<file path="src/rtl/circuito3_reverse_lookup.sv">
// Sequential reverse lookup for the CIRCUITO3 constant table: maps a data word back to the
// lowest address holding it, scanning one entry per clock behind valid/ready handshakes.
module circuito3_reverse_lookup #(
    parameter int unsigned ADDR_WIDTH = 2,
    parameter int unsigned DATA_WIDTH = 3
) (
    input  logic                  clk,
    input  logic                  rst_n,
    input  logic                  req_valid,
    output logic                  req_ready,
    input  logic [DATA_WIDTH-1:0] req_data,
    output logic                  rsp_valid,
    input  logic                  rsp_ready,
    output logic                  rsp_hit,
    output logic [ADDR_WIDTH-1:0] rsp_addr,
    output logic [DATA_WIDTH-1:0] rsp_key
);

    localparam logic [ADDR_WIDTH-1:0] LastIdx = {ADDR_WIDTH{1'b1}};

    typedef enum logic [1:0] {
        StIdle,
        StScan,
        StResp
    } state_e;

    state_e                state_q, state_d;
    logic [ADDR_WIDTH-1:0] idx_q, idx_d;
    logic [DATA_WIDTH-1:0] key_q, key_d;
    logic                  hit_q, hit_d;
    logic [ADDR_WIDTH-1:0] addr_q, addr_d;

    // Entries beyond the four defined words read as zero.
    function automatic logic [DATA_WIDTH-1:0] table_word(input logic [ADDR_WIDTH-1:0] a);
        logic [DATA_WIDTH-1:0] w;
        w = '0;
        case (a)
            ADDR_WIDTH'(0): w = DATA_WIDTH'(3'b011);
            ADDR_WIDTH'(1): w = DATA_WIDTH'(3'b110);
            ADDR_WIDTH'(2): w = DATA_WIDTH'(3'b100);
            ADDR_WIDTH'(3): w = DATA_WIDTH'(3'b010);
            default:        w = '0;
        endcase
        return w;
    endfunction

    always_ff @(posedge clk or negedge rst_n) begin
        if (!rst_n) begin
            state_q <= StIdle;
            idx_q   <= '0;
            key_q   <= '0;
            hit_q   <= 1'b0;
            addr_q  <= '0;
        end else begin
            state_q <= state_d;
            idx_q   <= idx_d;
            key_q   <= key_d;
            hit_q   <= hit_d;
            addr_q  <= addr_d;
        end
    end

    always_comb begin
        state_d = state_q;
        idx_d   = idx_q;
        key_d   = key_q;
        hit_d   = hit_q;
        addr_d  = addr_q;
        unique case (state_q)
            StIdle: begin
                if (req_valid) begin
                    key_d   = req_data;
                    idx_d   = '0;
                    state_d = StScan;
                end
            end
            StScan: begin
                // Ascending scan, so the lowest matching address wins.
                if (table_word(idx_q) == key_q) begin
                    hit_d   = 1'b1;
                    addr_d  = idx_q;
                    state_d = StResp;
                end else if (idx_q == LastIdx) begin
                    hit_d   = 1'b0;
                    addr_d  = '0;
                    state_d = StResp;
                end else begin
                    idx_d = idx_q + ADDR_WIDTH'(1);
                end
            end
            StResp: begin
                if (rsp_ready) begin
                    state_d = StIdle;
                end
            end
            default: state_d = StIdle;
        endcase
    end

    assign req_ready = (state_q == StIdle);
    assign rsp_valid = (state_q == StResp);
    assign rsp_hit   = hit_q;
    assign rsp_addr  = addr_q;
    assign rsp_key   = key_q;

endmodule

</file>
<file path="config.mk">
export PLATFORM = ihp-sg13g2
export DESIGN_NAME = circuito3_reverse_lookup
export DESIGN_NICKNAME = d
export VERILOG_FILES = /design/src/rtl/circuito3_reverse_lookup.sv
export SDC_FILE = /design/constraint.sdc
export NUM_CORES = 1
export LEC_CHECK = 0
export BUFFER_PORTS_ARGS = -buffer_cell sg13g2_buf_2
export CAP_MARGIN = 30
export CORE_AREA = 22 22 85 88
export CTS_CLUSTER_DIAMETER = 80
export DETAILED_ROUTE_END_ITERATION = 8
export DIE_AREA = 0 0 107 110
export PLACE_DENSITY = 0.42
export REMOVE_ABC_BUFFERS = 1
export SLEW_MARGIN = 20
export SYNTH_ARGS = -nofsm -noshare
export SYNTH_HDL_FRONTEND = slang
export SYNTH_SLANG_ARGS = --single-unit
</file>
<file path="constraint.sdc">
create_clock -name clk -period 1.53 [get_ports clk]
set_input_delay 0.153 -clock clk [delete_from_list [all_inputs] [get_ports clk]]
set_output_delay 0.153 -clock clk [all_outputs]
set_load 0.01 [all_outputs]
</file>
==> results of run 1 <==
flip-flops by register name, summed over array words and instances (netlist names):
signal    count
rsp_key       3
idx_q         2
rsp_addr      2
state_q       2
rsp_hit       1
metal layers:
layer / vias up / share of wire / routed length [um] / global-route usage
Metal2: 216 / 0.61 / 1213 / 0.06985
Metal1: 271 / - / - / -
Metal5: - / 0 / 0 / 0
Metal3: 2 / 0.38 / 760 / 0.03535
Metal4: 0 / 0.0085 / 17 / 0
how the worst max path moves through the flow:
stage	from	endpoint	cells past startpoint
final	rsp_key[0]$_DFFE_PN0P_	rsp_addr[1]$_DFFE_PN0P_	6
after global routing	rsp_key[0]$_DFFE_PN0P_	rsp_addr[1]$_DFFE_PN0P_	6
after detailed placement	rsp_key[2]$_DFFE_PN0P_	rsp_addr[1]$_DFFE_PN0P_	6
after CTS	rsp_key[0]$_DFFE_PN0P_	rsp_addr[1]$_DFFE_PN0P_	6
after floorplan	rsp_key[2]$_DFFE_PN0P_	rsp_addr[1]$_DFFE_PN0P_	5
after global placement	rsp_key[2]$_DFFE_PN0P_	rsp_addr[1]$_DFFE_PN0P_	6
cell families after synthesis:
logic type | Yosys count | share of synthesized area
AND/OR/NAND/NOR | 30 | 0.2670
multiplexers | 2 | 0.03657
buffers and inverters | 4 | 0.02194
flip-flops | 10 | 0.4937
AO/OA/AOI/OAI | 18 | 0.1809
layout make-up:
class / instances / area (um^2)
fill: 283 / 2872
timing repair buffer: 17 / 148.8
inverter: 4 / 21.77
sequential: 10 / 489.9
multi-input combinational: 50 / 480.8
clock buffer: 3 / 27.22
through the flow:
step / area (um^2) / instances
after global placement: 1141 / 81
after global routing: 1168 / 84
after CTS: 1168 / 84
after floorplan: 992.5 / 64
after detailed placement: 1141 / 81
final: 1168 / 84
power by group:
| part | switching [mW] | internal, mW |
|---|---|---|
| Clock | 0.0519 | 0.0390 |
| Combinational | 0.250 | 0.216 |
| Sequential | 0.0879 | 0.527 |
| Total | 0.390 | 0.782 |
Yosys cell counts:
library cell and instances:
nor3_1 2, nand2b_2 1, nor4_1 1, o21ai_1 10, a21oi_1 2, inv_1 4
nand2b_1 6, a21o_1 1, a221oi_1 1, nor2_2 1, dfrbpq_1 10, nor2_1 7
a22oi_1 4, or2_1 2, nand2_1 6, and2_1 1, nor2b_1 1, mux2_1 2
nand3b_1 2
critical path: cells and delay by family (launching register included):
family | cells | cell delay (ns)
AOI/OAI and AO/OA | 3 | 0.36
buffers and inverters | 1 | 0.14
DFF | 1 | 0.22
and+or+nand+nor | 2 | 0.20
==> impl_metrics.ini, run 1 <==
[outcome]
status = finished, final reports clean

[global_routing]
grt_pass1_wl_mm = 3.153
overflow = 0
grt_start_max_net_pins = 9
grt.total_usage = 0.02534
grt_pass1_vias = 472
antenna_found_initial = 0

[sta]
setup_viol = 0
hold_ws_ns = 0.1549
fmaxAchievable_mhz = 983.2
slew_headroom = 0.9052
tightest_slew_ns = 0.2377
layout_min_cycle_time_ns = 1.017
period_share = 0.6648
tns_ns = 0
slew_violations = 0
skew_ns = 0.002837
fin_ws_ns = 0.5129
final-hold-violation-count = 0
drv_fanout = 0
rsz0062_at_grt = false

[worst_hold_path]
hp-class = in -> reg
whs_endpoint = rsp_key[1]$_DFFE_PN0P_
hold-path-cell-count = 3
hold_start = req_data[1]

[detailed_routing]
routedWlPerCell_um = 23.69
firstDrtPassIters = 3
antenna_left = 0
viasPerCell = 5.821
via_count = 489
dr.first_iter.drc_count = 57
drt_wl_total_mm = 1.990
drc_errors = 0

[placed_design]
portBuffers = 14
pre_cts_slack_ns = 0.5332
gp_congestion = 0.4635
place_hpwl_mm = 1.613

[floorplan]
die_x_um = 107
ios = 15
core_um2 = 4041
n_tap_cell = 0
dieArea_um2 = 11770
placement_rows = 17
initial_core_util = 0.2456
chipHeight_um = 110

[power]
irDropWorstVdd_mv = 6.961
p_leak_nw = 182.6
pwr_density_cell_nw_per_um2 = 1003
total_power_mw = 1.172

[logic_synthesis]
yosysTopAreaCell = dfrbpq_1
yosysWarnings = 1
avgSynthCellArea_um2 = 15.51
netlist_area_um2 = 992.5
ys_seq_area_frac = 0.4937
synth_top_area_frac = 0.4937
ys_types = 19
synth_cells = 64
synth_area_leaders = dfrbpq_1 (49%), o21ai_1 (9.1%), nand2b_1 (5.5%)
ys_seq_elements = 10

[clocking]
cts_buffers = 3
cts.reportedPaths.clkPinSlew_ns = 0.06
post_cts_resized = 0
cts.sinks = 10
cts.hold.buffers_added = 0
ctsHtreeMaxLevel = 1
cts-root-buf = buf_2
cts_max_path_buffers = 2
cts_tree = built
clock_latency_ns = 0.16
post-cts-setup-buffers = 0

[critical_path]
cp-end-kind = flip-flop
r2r_end = rsp_addr[1]$_DFFE_PN0P_
path_cells = buf_1 -> nand2b_1 -> o21ai_1 -> a22oi_1 -> and2_1 -> a21o_1
critPathMaxFanout = 6
r2r_slack_ns = 0.51
slowest_delay_ns = 0.22
r2r_start = rsp_key[0]$_DFFE_PN0P_
cpMaxStageDelayCell = dfrbpq_1
reg2regPathDepth = 6
critPathRequiredTime_ns = 1.58
cp.arrival_ns = 1.07
worstSetupPathType = reg -> reg
critPathLaunchType = flip-flop

[finish]
n_antenna_cell = 0
layout_common_cells = buf_2 (17), o21ai_1 (10), dfrbpq_1 (10)
layout_commonest_cell = buf_2
fin_util = 0.2892
drive_gt1_frac = 0.2262
synthToLayoutAreaGrowth_pct = 17.73
final_nets = 93

[flow_run]
cap_violations = 0
No activity file was read; power rests on OpenSTA's default activity.
==> run 2, diff against run 1 <==
--- a/config.mk
+++ b/config.mk
@@ -11,7 +11,7 @@
 export CTS_CLUSTER_DIAMETER = 80
 export DETAILED_ROUTE_END_ITERATION = 8
 export DIE_AREA = 0 0 107 110
-export PLACE_DENSITY = 0.42
+export PLACE_DENSITY = 0.43
 export REMOVE_ABC_BUFFERS = 1
 export SLEW_MARGIN = 20
 export SYNTH_ARGS = -nofsm -noshare
==> constraint.sdc (replaced) <==
create_clock -name clk -period 0.9 [get_ports clk]
set_input_delay 0.09 -clock clk [delete_from_list [all_inputs] [get_ports clk]]
set_output_delay 0.09 -clock clk [all_outputs]
set_load 0.01 [all_outputs]
==> run 2 against run 1 <==
Against the previous run:
- combinational power increased by 120%
- register-to-register slack got worse by 0.50 ns
- wire length increased by 15%
- non-clock buffer count increased by 16
- global-route usage increased by 0.36 points
- hold slack got worse by 0.073 ns
- largest power group unchanged
- clock skew increased by 0.0033 ns
==> impl_metrics.ini, run 2 (synthesis gave the netlist of run 1 again) <==
[critical_path]
cp_top_family = compound AO/OA/AOI/OAI gates
critPathMaxFanout = 7
critPathRequiredTime_ns = 0.94
r2r_slack_ns = 0.009
path_cells = or2_1 -> o21ai_1 -> a22oi_1 -> buf_2 -> nand2_2 -> o21ai_1
slowest_delay_ns = 0.22
cp.arrival_ns = 0.93
cpMostUsedCell = o21ai_1
critPathLaunchType = flip-flop
cp-end-kind = flip-flop
worstSetupPathType = reg -> reg
cpMaxStageDelayCell = dfrbpq_2
critPathBufInv = 1

[detailed_routing]
antenna_left = 0
dr.first_iter.drc_count = 25
viasPerCell = 5.620
drc_errors = 0
via_count = 562
firstDrtPassIters = 4
drt_wl_total_mm = 2.288
routedWlPerCell_um = 22.88

[finish]
layout_common_cells = buf_2 (21), buf_1 (15), o21ai_1 (10)
layout_commonest_cell = buf_2
largest_register_ffs = 3
ff_latch_area_um2 = 500.8
synthToLayoutAreaGrowth_pct = 34.00
final_cells = 100
n_antenna_cell = 0
fin_util = 0.3291
nFillCells = 287
design_area_um2 = 1330
drive_gt1_frac = 0.3400
multiInputGateArea_um2 = 506.2
final_nets = 109

[global_routing]
grt.total_usage = 0.02893
grt_pass1_wl_mm = 3.535
antenna_found_initial = 0
grt_pass1_vias = 606
overflow = 0
grt_start_max_net_pins = 9

[clocking]
cts_tree = built
clock_latency_ns = 0.16
cts.reportedPaths.clkPinSlew_ns = 0.07
cts.sinks = 10
cts_buffers = 3
cts_max_path_buffers = 2
cts-root-buf = buf_2
ctsHtreeMaxLevel = 1
cts.hold.buffers_added = 0

[floorplan]
die_x_um = 107
ios = 15
n_tap_cell = 0
placement_rows = 17
chipHeight_um = 110
initial_core_util = 0.2456
dieArea_um2 = 11770
core_um2 = 4041

[sta]
rsz0062_at_grt = true
hold_ws_ns = 0.08213
period_share = 0.9904
slew_headroom = 0.9328
tightest_slew_ns = 0.1686
drv_fanout = 0
fin_ws_ns = 0.008622
setup_viol = 0
slew_violations = 0
tns_ns = 0
fmaxAchievable_mhz = 1122
final-hold-violation-count = 0
layout_min_cycle_time_ns = 0.8914
skew_ns = 0.006169

[worst_hold_path]
hp-class = in -> reg

[power]
p_leak_nw = 173.5
pwr_density_cell_nw_per_um2 = 1666
irDropWorstVdd_mv = 9.075
total_power_mw = 2.216

[outcome]
status = finished, final reports clean

[placed_design]
portBuffers = 14
place_hpwl_mm = 1.745
placed_cells = 96
gp_congestion = 0.5132
pre_cts_slack_ns = -0.0001227
place_area_um2 = 1256

[flow_run]
cap_violations = 0
==> run 2: cell count changes in the layout (fill, tap and decap cells not counted), sizes merged <==
cell / previous run / this run
buf: 20 / 36
==> run 2: timing repair <==
action / in CTS / in global routing
setup endpoints to repair: 2 / 8
resized for setup: 2 / 10
setup buffers: 0 / 1
pin swaps: 0 / 5
==> run 2: layout make-up <==
| cell class | instances | area share |
|---|---|---|
| inverters | 4 | 0.01774 |
| multi-input cells | 50 | 0.3806 |
| flip-flops and latches | 10 | 0.3765 |
| clock buffers | 3 | 0.02046 |
| repair buffers | 33 | 0.2046 |
==> run 2: path summary, 6_finish.rpt <==
check                                     endpoint                    start  cells after the start
max                        rsp_addr[0]$_DFFE_PN0P_   rsp_key[2]$_DFFE_PN0P_                      6
min                         rsp_key[1]$_DFFE_PN0P_              req_data[1]                      3
max reg2reg                rsp_addr[0]$_DFFE_PN0P_   rsp_key[2]$_DFFE_PN0P_                      6
min reg2reg                rsp_addr[0]$_DFFE_PN0P_  rsp_addr[0]$_DFFE_PN0P_                      2
max in group asynchronous  rsp_addr[0]$_DFFE_PN0P_                    rst_n                      2
min in group asynchronous   rsp_key[1]$_DFFE_PN0P_                    rst_n                      1
==> run 2: power breakdown <==
group | internal (mW) | switching (mW)
clock network | 0.0665 | 0.0960
logic | 0.484 | 0.535
registers | 0.919 | 0.116
total | 1.47 | 0.747
==> run 2: routing by layer <==
layer | wire length [um] | track usage
Metal2 | 1136 | 0.06740
Metal3 | 1095 | 0.05000
Metal4 | 56 | 0
Metal5 | 0 | 0
==> run 2: worst reg2reg max path: cells and delay by family, from the launching register on <==
kind | cells | stage delay, ns
AND/OR/NAND/NOR | 2 | 0.15
AO/OA/AOI/OAI | 3 | 0.28
flip-flops | 1 | 0.22
buffers and inverters | 1 | 0.11
==> run 3, diff against run 2 <==
--- a/config.mk
+++ b/config.mk
@@ -5,13 +5,16 @@
 export SDC_FILE = /design/constraint.sdc
 export NUM_CORES = 1
 export LEC_CHECK = 0
-export BUFFER_PORTS_ARGS = -buffer_cell sg13g2_buf_2
+export BUFFER_PORTS_ARGS = -buffer_cell sg13g2_buf_1
 export CAP_MARGIN = 30
+export CELL_PAD_IN_SITES_DETAIL_PLACEMENT = 0
+export CELL_PAD_IN_SITES_GLOBAL_PLACEMENT = 1
 export CORE_AREA = 22 22 85 88
 export CTS_CLUSTER_DIAMETER = 80
 export DETAILED_ROUTE_END_ITERATION = 8
 export DIE_AREA = 0 0 107 110
-export PLACE_DENSITY = 0.43
+export HOLD_SLACK_MARGIN = 0.05
+export PLACE_DENSITY = 0.53
 export REMOVE_ABC_BUFFERS = 1
 export SLEW_MARGIN = 20
 export SYNTH_ARGS = -nofsm -noshare
==> run 3 against run 2 <==
Against the previous run:
- clock power about the same
- critical path depth fell by 1
- die area did not move
- sequential share of layout area is 0.31 points lower
- wire length shrank 6.5%
==> impl_metrics.ini, run 3 (synthesis gave the netlist of run 1 again) <==
[placed_design]
pre_cts_slack_ns = 0.01648
portBuffers = 14
placed_cells = 97
gp_congestion = 0.5151
place_hpwl_mm = 1.765
place_area_um2 = 1236

[outcome]
status = finished, final reports clean

[floorplan]
die_x_um = 107
placement_rows = 17
dieArea_um2 = 11770
chipHeight_um = 110
initial_core_util = 0.2456
core_um2 = 4041
ios = 15
n_tap_cell = 0

[detailed_routing]
antenna_left = 0
via_count = 558
drt_wl_total_mm = 2.139
viasPerCell = 5.314
routedWlPerCell_um = 20.37
dr.first_iter.drc_count = 49
firstDrtPassIters = 4
drc_errors = 0

[clocking]
cts_buffers = 3
clock_latency_ns = 0.16
cts_max_path_buffers = 2
ctsHtreeMaxLevel = 1
cts.sinks = 10
cts-root-buf = buf_2
cts.reportedPaths.clkPinSlew_ns = 0.06
cts.hold.buffers_added = 0
cts_tree = built

[global_routing]
antenna_found_initial = 0
overflow = 0
grt_pass1_wl_mm = 3.398
grt_pass1_vias = 585
grt.total_usage = 0.02687
grt_start_max_net_pins = 9

[sta]
rsz0062_at_grt = true
slew_headroom = 0.9316
tns_ns = 0
fin_ws_ns = 0.03156
layout_min_cycle_time_ns = 0.8684
period_share = 0.9649
slew_violations = 0
drv_fanout = 0
setup_viol = 0
skew_ns = 0.002149
fmaxAchievable_mhz = 1151
final-hold-violation-count = 0
hold_ws_ns = 0.07673
tightest_slew_ns = 0.1714

[finish]
final_cells = 105
drive_gt1_frac = 0.1905
layout_common_cells = buf_1 (34), o21ai_1 (10), nor2_1 (7), buf_2 (7)
design_area_um2 = 1341
layout_commonest_cell = buf_1
fin_util = 0.3318
largest_register_ffs = 3
final_nets = 114
n_antenna_cell = 0
synthToLayoutAreaGrowth_pct = 35.10

[power]
total_power_mw = 2.209
p_leak_nw = 170.6
pwr_density_cell_nw_per_um2 = 1648
irDropWorstVdd_mv = 16.68

[critical_path]
slowest_delay_ns = 0.22
r2r_slack_ns = 0.03
critPathRequiredTime_ns = 0.96
critPathLaunchType = flip-flop
critPathMaxFanout = 7
cp.arrival_ns = 0.92
path_cells = or2_1 -> o21ai_1 -> a22oi_1 -> and2_1 -> a21o_1
cp-end-kind = flip-flop
cpMaxStageDelayCell = dfrbpq_2
worstSetupPathType = reg -> reg

[worst_hold_path]
hp-class = in -> reg

[flow_run]
cap_violations = 0
run 3: changes by cell type in the layout (fill, tap and decap cells not counted):
cell     previous run  this run
buf_1              15        34
buf_2              21         7
nand2_1             5         4
nand2_2             1         2
nor2_1              6         7
nor2_2              2         1
run 3: what timing repair did:
item	in CTS	in global routing
setup buffers	0	5
resized for setup	0	13
endpoints found under the setup margin	0	6
run 3: cell type report:
class                      instances  area (um^2)
clock buffer                       3        27.22
fill                             290         2700
inverter                           4        23.59
multi-input combinational         50        506.2
sequential                        10        500.8
timing repair buffer              38        283.0
run 3: per-layer routing:
layer,vias up,routed length (um),GRT usage
Metal1,312,-,-
Metal2,236,1136,0.06618
Metal3,10,983,0.04363
Metal4,0,18,0
Metal5,-,0,0
run 3: power breakdown:
group,internal (mW),total [mW],switching [mW]
Sequential,0.919,1.04,0.121
Clock,0.0665,0.163,0.0966
Combinational,0.483,1.01,0.523
run 3: worst max-delay path: cells and delay by family (launching register included):
kind	cells	cell delay, ns
AO/OA/AOI/OAI	3	0.32
flip-flops	1	0.22
AND/OR/NAND/NOR	2	0.22
run 3: final timing paths:
kind / endpoint / start / depth (start not counted)
max in group asynchronous: rsp_addr[1]$_DFFE_PN0P_ / rst_n / 2
min: rsp_key[1]$_DFFE_PN0P_ / req_data[1] / 3
max reg2reg: rsp_addr[1]$_DFFE_PN0P_ / rsp_key[2]$_DFFE_PN0P_ / 5
min reg2reg: rsp_addr[0]$_DFFE_PN0P_ / rsp_addr[0]$_DFFE_PN0P_ / 2
min in group asynchronous: rsp_key[2]$_DFFE_PN0P_ / rst_n / 1
max: rsp_addr[1]$_DFFE_PN0P_ / rsp_key[2]$_DFFE_PN0P_ / 5
